==> config.mk <==
export PLATFORM = ihp-sg13g2
export DESIGN_NAME = glb_core_pc_sched
export DESIGN_NICKNAME = d
export VERILOG_FILES = /design/src/rtl/global_buffer_param.sv /design/src/rtl/global_buffer_pkg.sv /design/src/rtl/glb_core_pc_sched.sv
export SDC_FILE = /design/constraint.sdc
export NUM_CORES = 1
export LEC_CHECK = 0
export ABC_CLOCK_PERIOD_IN_PS = 1400
export BUFFER_PORTS_ARGS = -buffer_cell sg13g2_buf_2
export CORE_AREA = 18 18 111 114
export CTS_BUF_LIST = sg13g2_buf_4
export DETAILED_ROUTE_END_ITERATION = 8
export DIE_AREA = 0 0 129 132
export PLACE_DENSITY = 0.81
export SKIP_CTS_REPAIR_TIMING = 1
export SLEW_MARGIN = 20
export SYNTH_ARGS = -nofsm -noshare
export SYNTH_HDL_FRONTEND = slang
export SYNTH_SLANG_ARGS = --single-unit
==> constraint.sdc <==
create_clock -name clk -period 1.4 [get_ports clk]
set_input_delay 0.28 -clock clk [delete_from_list [all_inputs] [get_ports clk]]
set_output_delay 0.28 -clock clk [all_outputs]
set_load 0.1 [all_outputs]
==> src/rtl/global_buffer_param.sv <==
// Global buffer sizing defaults shared by the GLB core blocks.
package global_buffer_param;

   localparam int PC_SCHED_DEPTH     = 4;
   localparam int PC_SCHED_GAP_WIDTH = 8;

endpackage

==> src/rtl/global_buffer_pkg.sv <==
// Global buffer types: the parallel-config DMA header and the PC scheduler states.
package global_buffer_pkg;

   typedef struct packed {
      logic [15:0] startAddr;
      logic [15:0] numWords;
   } dma_pc_header_t;

   typedef enum logic [2:0] {
      IDLE      = 3'd0,
      ISSUE     = 3'd1,
      WAIT_DONE = 3'd2,
      GAP       = 3'd3,
      DONE      = 3'd4
   } pc_sched_state_e;

endpackage

==> src/rtl/glb_core_pc_sched.sv <==
// Parallel-config scheduler: walks a queue of DMA headers, issuing one PC DMA
// segment at a time with an optional idle gap between segments.
module glb_core_pc_sched
   import global_buffer_pkg::*;
#(
   parameter int PC_SCHED_DEPTH     = global_buffer_param::PC_SCHED_DEPTH,
   parameter int PC_SCHED_GAP_WIDTH = global_buffer_param::PC_SCHED_GAP_WIDTH
) (
   input  logic                              clk,
   input  logic                              reset,
   input  logic                              cfg_pc_sched_en,
   input  logic [$clog2(PC_SCHED_DEPTH):0]   cfg_pc_num_headers,
   input  dma_pc_header_t                    cfg_pc_header_arr [PC_SCHED_DEPTH],
   input  logic [PC_SCHED_GAP_WIDTH-1:0]     cfg_pc_gap,
   input  logic                              pc_sched_start_pulse,
   output logic                              pc_sched_done_pulse,
   output logic                              cfg_pc_dma_mode,
   output dma_pc_header_t                    cfg_pc_dma_header,
   output logic                              pc_start_pulse,
   input  logic                              pc_done_pulse,
   output logic                              pc_sched_busy,
   output logic [$clog2(PC_SCHED_DEPTH)-1:0] pc_sched_cur_idx
);

   localparam int IDX_W = $clog2(PC_SCHED_DEPTH);
   localparam int CNT_W = IDX_W + 1;
   localparam int GW    = PC_SCHED_GAP_WIDTH;
   localparam logic [CNT_W-1:0] DEPTH_C = CNT_W'(PC_SCHED_DEPTH);

   pc_sched_state_e  r_state;
   pc_sched_state_e  w_stateNext;
   logic [IDX_W-1:0] r_idx;
   logic [IDX_W-1:0] w_idxNext;
   logic [GW-1:0]    r_gapCnt;
   logic [GW-1:0]    w_gapCntNext;
   logic             r_pcDoneD;
   logic             w_doneRise;
   logic [CNT_W-1:0] w_count;
   logic             w_lastSeg;

   // A DMA done pulse may stay high for several cycles; only its leading edge counts.
   assign w_doneRise = pc_done_pulse & ~r_pcDoneD;
   assign w_count    = (cfg_pc_num_headers > DEPTH_C) ? DEPTH_C : cfg_pc_num_headers;
   assign w_lastSeg  = ({1'b0, r_idx} == (w_count - CNT_W'(1)));

   always_ff @(posedge clk or posedge reset) begin
      if (reset) begin
         r_state   <= IDLE;
         r_idx     <= '0;
         r_gapCnt  <= '0;
         r_pcDoneD <= 1'b0;
      end else begin
         r_state   <= w_stateNext;
         r_idx     <= w_idxNext;
         r_gapCnt  <= w_gapCntNext;
         r_pcDoneD <= pc_done_pulse;
      end
   end

   // Dropping the enable abandons the sequence silently from any active state.
   always_comb begin
      w_stateNext  = r_state;
      w_idxNext    = r_idx;
      w_gapCntNext = r_gapCnt;
      if ((r_state != IDLE) && !cfg_pc_sched_en) begin
         w_stateNext  = IDLE;
         w_idxNext    = '0;
         w_gapCntNext = '0;
      end else begin
         case (r_state)
            IDLE: begin
               w_idxNext = '0;
               if (pc_sched_start_pulse && cfg_pc_sched_en) begin
                  w_stateNext = (cfg_pc_num_headers == '0) ? DONE : ISSUE;
               end
            end
            ISSUE: w_stateNext = WAIT_DONE;
            WAIT_DONE: begin
               if (w_doneRise) begin
                  if (w_lastSeg) begin
                     w_stateNext = DONE;
                  end else if (cfg_pc_gap == '0) begin
                     w_stateNext = ISSUE;
                     w_idxNext   = r_idx + IDX_W'(1);
                  end else begin
                     w_stateNext  = GAP;
                     w_gapCntNext = cfg_pc_gap;
                  end
               end
            end
            GAP: begin
               if (r_gapCnt <= GW'(1)) begin
                  w_stateNext  = ISSUE;
                  w_idxNext    = r_idx + IDX_W'(1);
                  w_gapCntNext = '0;
               end else begin
                  w_gapCntNext = r_gapCnt - GW'(1);
               end
            end
            DONE: begin
               w_stateNext = IDLE;
               w_idxNext   = '0;
            end
            default: begin
               w_stateNext = IDLE;
               w_idxNext   = '0;
            end
         endcase
      end
   end

   assign pc_start_pulse      = (r_state == ISSUE);
   assign pc_sched_done_pulse = (r_state == DONE);
   assign pc_sched_busy       = (r_state != IDLE);
   assign cfg_pc_dma_mode     = (r_state != IDLE);
   assign cfg_pc_dma_header   = (r_state != IDLE) ? cfg_pc_header_arr[r_idx] : '0;
   assign pc_sched_cur_idx    = r_idx;

endmodule

==> metrics.txt, run 1 <==
Clk network pwr share 2.5%; Vias 2624; Antenna Cells 0; first-pass GRT wire length 20090 µm; Layout Skew 8.124 ps; Routed WL per cell 38.68 µm; Clock Tree Root buf_4; Via density 6.354; worst endpoint required time 1120 ps; drc violations 0; # IOs 182; power density over the cells 989.0 nW/µm²; total negative slack -9.684 ps; chip height 132 µm; top_reg_cell synth dfrbpq_1; peak supply drop 0.01230 V; Final HPWL DP 13240 µm; Layout fillers 377; number of placement rows 25; n_taps 0; clk sinks 14; Reg power frac 13.7%; fin crit period 1406 ps; Crit path max-delay family multiplexers; Area Growth Syn to Fin 82.30%; Pint 3.360 mW; Die X 129 µm; CTS buffer count 3; Worst R2R Start pc_sched_cur_idx[0]$_DFFE_PP0P_; DRT Metal2 WL 7653 µm; CTS clk-pin slew, worst paths 40 ps; CP Max Fanout 7; failing checks setup timing; worst stage delay on the critical path 290 ps; Hold Path Class in -> reg; CTS tree built; die area 17030 µm²; Max Buffers Root-to-Sink 2; vias in the first global route 2417; Static Leak 222.5 nW; Metal3 wire len 7358 µm; Storage cell area 691.3 µm²; Syn Area/Cell 17.15 µm²; Routed Metal4 length 964 µm; Critical Path Start Type flop; CP endpoint kind output port; CP Cell Sequence buf_2 -> mux4_1 -> nor2b_2 -> buf_16; H-tree depth 1; Overall Power 6.431 mW; hold path start pc_done_pulse; antenna violations before repair 0; f_max 711.2 MHz; worst skew pair latency 180 ps; Syn Std Cell Area 3567 µm²; Tcrit/Tclk final 100.4%; Final Setup Violations 3; Final GP Congestion 0.5187; DR iter-0 viols 202; pins over their fanout limit 0; Multi-input gate area 2667 µm²; Worst EP arrival 1130 ps; pin count of the biggest net entering global routing 9; # nets final 558; global route overflow 0; Seq/Total Area, Yosys 19.23%; CP endpoint cfg_pc_dma_header[23]; Slowest cell on crit path mux4_1; Comb pwr share 83.8%; Final ANT Viol Nets 0; share of cells above drive strength 1 60.05%; P_sw 3.071 mW; drt total wl 15980 µm; gr usage total 10.92%; flop-to-flop setup slack 20 ps; core area 8754 µm²; R2R depth 9; hold_ws 200.1 ps; Sw Share 47.75%; worst path bufs/invs 2; Worst path depth 4; Initial Utilization 40.75%; worst slew pin tran 328.3 ps; syn nets 352; max capacitance violation total 0; Final WS setup -5.986 ps; Max Slew Vio Count 0; PortBufs 181; RR Endpoint r_gapCnt[1]$_DFFE_PP0P_; Setup CP Type reg -> out; synthesized flop and latch total 14; Max-slew headroom 86.91%; Hold Vio Cnt, Final 0; run status complete, but fails checks; CP startpoint pc_sched_cur_idx[0]$_DFFE_PP0P_; Synth warnings 1; drt pass-1 iters 4; Cells after Synth 208; Synth cell types 32; RSZ-0062 raised after global routing true
## sequential cells by signal, summed over array words and instances, names as in the netlist
signal            flops
r_gapCnt              8
r_state               3
pc_sched_cur_idx      2
r_pcDoneD             1
## logic make-up (layout without fill, tap and decap cells)
| family | after synthesis | in the layout | share of synthesized area (%) |
|---|---|---|---|
| AND/OR/NAND/NOR | 93 | 93 | 24.82 |
| AO/OA/AOI/OAI | 40 | 40 | 11.03 |
| multiplexers | 34 | 34 | 35.25 |
| buffers and inverters | 26 | 231 | 9.258 |
| flip-flops | 14 | 14 | 19.23 |
| XOR/XNOR | 1 | 1 | 0.4069 |
## how the worst min path moves through the flow
stage,slack (ps),cells past startpoint,endpoint
3_3_place_gp,290,2,r_gapCnt[7]$_DFFE_PP0P_
5_1_grt,190,1,r_pcDoneD$_DFF_PP0_
4_1_cts,190,1,r_pcDoneD$_DFF_PP0_
2_1_floorplan,280,2,r_gapCnt[7]$_DFFE_PP0P_
6_report,200,1,r_pcDoneD$_DFF_PP0_
3_5_place_dp,310,2,r_gapCnt[7]$_DFFE_PP0P_
## power groups by stage
stage | clock (mW) | combinational [mW] | sequential [mW]
after floorplan | 0 | 3.28 | 0.871
after global placement | 0 | 5.06 | 0.874
after detailed placement | 0 | 5.14 | 0.882
after CTS | 0.169 | 5.15 | 0.874
after global routing | 0.178 | 5.54 | 0.894
final | 0.162 | 5.39 | 0.878
## through the flow
step	utilization, %	cells	setup WS, ps	instance area, µm²
2_1_floorplan	-	208	-156.2	3690
3_3_place_gp	71.32	399	69.92	6243
3_5_place_dp	71.32	399	20.52	6243
4_1_cts	71.88	403	-79.38	6292
5_1_grt	74.28	413	-70.37	6503
6_report	74.28	413	-5.986	6503
## cell type report
| class | instances | share of cell area [%] |
|---|---|---|
| repair buffers | 218 | 46.82 |
| multi-input cells | 168 | 41.02 |
| flip-flops and latches | 14 | 10.63 |
| inverters | 9 | 0.7812 |
| clock buffers | 3 | 0.6696 |
| clock inverters | 1 | 0.08371 |
## placed cells by master, fill, tap and decap left out, types with 6 or more instances in the layout
cell and count:
nand2_1 7, o21ai_1 21, dfrbpq_1 11, nor2b_2 34, inv_1 9, a22oi_1 6
mux4_1 32, nand2b_1 9, buf_1 17, buf_2 159, buf_4 14, buf_16 27
a21oi_1 9, nor2_1 9
## per-layer routing
metal,global-route usage (%),vias up,part of all wire [%]
Metal1,-,1245,-
Metal2,26.75,1238,48
Metal3,17.44,141,46
Metal4,0.4050,0,6.0
Metal5,0,-,0
## synth_stat cells (4+ instances only)
master    count  area share [%]
nor2b_1      35             8.9
inv_1         9             1.4
nor3_1        5             1.3
nor2_1        9             1.8
nand3_1       4             1.0
o21ai_1      21             5.3
nor4_1        5             1.5
mux4_1       32              34
a21oi_1       9             2.3
buf_1         6             1.2
a22oi_1       6             1.8
dfrbpq_1     14              19
and2_1        5             1.3
nand2b_1      9             2.3
buf_8         7             4.6
nand2_1       7             1.4
Note: power is estimated with default switching activity, not from simulation.
==> inputs of run 2 (changes only) <==
--- a/config.mk
+++ b/config.mk
@@ -7,11 +7,11 @@
 export LEC_CHECK = 0
 export ABC_CLOCK_PERIOD_IN_PS = 1400
 export BUFFER_PORTS_ARGS = -buffer_cell sg13g2_buf_2
-export CORE_AREA = 18 18 111 114
+export CORE_AREA = 18 18 112 115
 export CTS_BUF_LIST = sg13g2_buf_4
 export DETAILED_ROUTE_END_ITERATION = 8
-export DIE_AREA = 0 0 129 132
-export PLACE_DENSITY = 0.81
+export DIE_AREA = 0 0 130 133
+export PLACE_DENSITY = 0.79
 export SKIP_CTS_REPAIR_TIMING = 1
 export SLEW_MARGIN = 20
 export SYNTH_ARGS = -nofsm -noshare
==> run 2 against run 1 <==
The run now ends clean. Clock skew decreased by 6.1 ps. Utilization increased by 0.88 points. Worst hold slack got worse by 1.6 ps. Critical path type unchanged.
==> metrics.txt, run 2 (synthesized netlist as in run 1, its figures left out) <==
Area Growth Syn to Fin 86.37% (was 82.30%); Layout Cell Area excl Fill 6648 µm² (was 6503 µm²); Crit path max-delay family buffers and inverters (was multiplexers); Final HPWL DP 12810 µm (was 13240 µm); n_taps 0 (unchanged); # IOs 182 (unchanged); Die X 130 µm (was 129 µm); CP endpoint kind output port (unchanged); Post-DP Area 6545 µm² (was 6243 µm²); Setup CP Type reg -> out (unchanged); CTS buffer count 3 (unchanged); Initial Utilization 40.33% (was 40.75%); fin crit period 1375 ps (was 1406 ps); Tcrit/Tclk final 98.22% (was 100.4%); Clock Tree Root buf_4 (unchanged); core area 8845 µm² (was 8754 µm²); antenna violations before repair 0 (unchanged); RSZ-0062 raised after global routing true (unchanged); Max Used Layer Metal5 (was Metal4); vias in the first global route 2508 (was 2417); Top reg by flops r_gapCnt (unchanged); # nets final 553 (was 558); Worst EP arrival 1100 ps (was 1130 ps); run status complete, no violations (was complete, but fails checks); H-tree depth 1 (unchanged); Via density 6.208 (was 6.354); worst stage delay on the critical path 260 ps (was 290 ps); first-pass GRT wire length 20520 µm (was 20090 µm); CTS clk-pin slew, worst paths 50 ps (was 40 ps); commonest non-fill, non-tap cell in the layout buf_2 (unchanged); Hold Vio Cnt, Final 0 (unchanged); DRT Metal2 WL 8207 µm (was 7653 µm); pin count of the biggest net entering global routing 9 (unchanged); worst endpoint required time 1120 ps (about the same); Max Buffers Root-to-Sink 2 (unchanged); Max-slew headroom 88.00% (was 86.91%); Routed Metal4 length 474 µm (was 964 µm); PortBufs 181 (unchanged); CTS tree built (unchanged); worst slew pin tran 300.9 ps (was 328.3 ps); pins over their fanout limit 0 (unchanged); number of placement rows 25 (unchanged); cell count after placement 400 (was 399); power density over the cells 1000 nW/µm² (was 989.0 nW/µm²); Static Leak 230.0 nW (was 222.5 nW); Hold Path Class in -> reg (unchanged); die area 17290 µm² (was 17030 µm²); Cell Count, Final, Fillers Out 408 (was 413); Metal3 wire len 5796 µm (was 7358 µm); drc violations 0 (unchanged); Final GP Congestion 0.6309 (was 0.5187); Routed WL per cell 35.49 µm (was 38.68 µm); commonest cells after routing, fill and taps aside buf_2 (156), nor2b_2 (34), mux4_1 (32), buf_16 (32), o21ai_1 (21) (was buf_2 (159), nor2b_2 (34), mux4_1 (32)); Layout fillers 364 (was 377); global route overflow 0 (unchanged); worst skew pair latency 170 ps (was 180 ps); max reg flops 8 (unchanged); CP Cell Sequence buf_4 -> mux4_1 -> nor2b_2 -> buf_16 (was buf_2 -> mux4_1 -> nor2b_2 -> buf_16); Antenna Cells 0 (unchanged); Slowest cell on crit path dfrbpq_2 (was mux4_1); clk sinks 14 (unchanged); chip height 133 µm (was 132 µm); DR iter-0 viols 175 (was 202); f_max 727.2 MHz (was 711.2 MHz); Layout Skew 1.989 ps (was 8.124 ps); Vias 2533 (was 2624); max capacitance violation total 0 (unchanged); peak supply drop 0.01514 V (was 0.01230 V); Critical Path Start Type flop (unchanged); gr usage total 10.92% (about the same); drt total wl 14480 µm (was 15980 µm); CP Max Fanout 8 (was 7); drt pass-1 iters 4 (unchanged); Final Setup Violations 0 (was 3); share of cells above drive strength 1 60.05% (about the same); Final ANT Viol Nets 0 (unchanged); worst path bufs/invs 2 (unchanged); Max Slew Vio Count 0 (unchanged)
==> run 2: path summary, 6_finish.rpt <==
| check | startpoint | to | slack (ps) | cells past startpoint |
|---|---|---|---|---|
| max | pc_sched_cur_idx[0]$_DFFE_PP0P_ | cfg_pc_dma_header[18] | 20 | 4 |
| min | pc_done_pulse | r_pcDoneD$_DFF_PP0_ | 200 | 1 |
| max reg2reg | r_state[2]$_DFFE_PP0P_ | r_gapCnt[6]$_DFFE_PP0P_ | 110 | 7 |
| min reg2reg | r_gapCnt[5]$_DFFE_PP0P_ | r_gapCnt[5]$_DFFE_PP0P_ | 320 | 2 |
| max in group asynchronous | reset | pc_sched_cur_idx[0]$_DFFE_PP0P_ | 730 | 3 |
| min in group asynchronous | reset | r_gapCnt[4]$_DFFE_PP0P_ | 460 | 2 |
==> run 2: cell type report <==
class / count / area, µm² / share of cell area (%)
repair buffers: 213 / 3192 / 48.01
multi-input cells: 168 / 2667 / 40.12
flip-flops and latches: 14 / 689.5 / 10.37
inverters: 9 / 50.80 / 0.7642
clock buffers: 3 / 43.55 / 0.6550
clock inverters: 1 / 5.443 / 0.08188
==> run 2: stage by stage <==
step	setup TNS (ps)	utilization (%)	hold WS (ps)	total power [mW]	setup slack (ps)
after floorplan	-3124	-	279.9	4.153	-156.2
after global placement	0	73.99	295.2	6.369	131.6
after detailed placement	0	73.99	309.3	6.432	88.31
after CTS	-614.9	74.54	193.2	6.600	-57.17
after global routing	-367.8	75.16	185.6	6.854	-40.12
final	0	75.16	198.6	6.651	24.88
==> run 2: worst reg2reg max path, stage delays in order (launching register included) <==
cell      delay (ps)
dfrbpq_1         230
buf_1            180
nor4_1           100
a22oi_1          140
nand3_1          200
buf_4            150
o21ai_1           90
and2_1            90
==> run 2: where the power goes <==
part	internal (mW)	total, mW	switching [mW]
clock	0.0812	0.161	0.0801
sequential	0.750	0.860	0.111
combinational	2.77	5.63	2.86
total	3.60	6.65	3.05
==> run 2: metal layers <==
layer / track usage (%) / vias to the layer above
Metal1: - / 1226
Metal2: 30.88 / 1206
Metal3: 15.13 / 99
Metal4: 0 / 2
Metal5: 0 / -
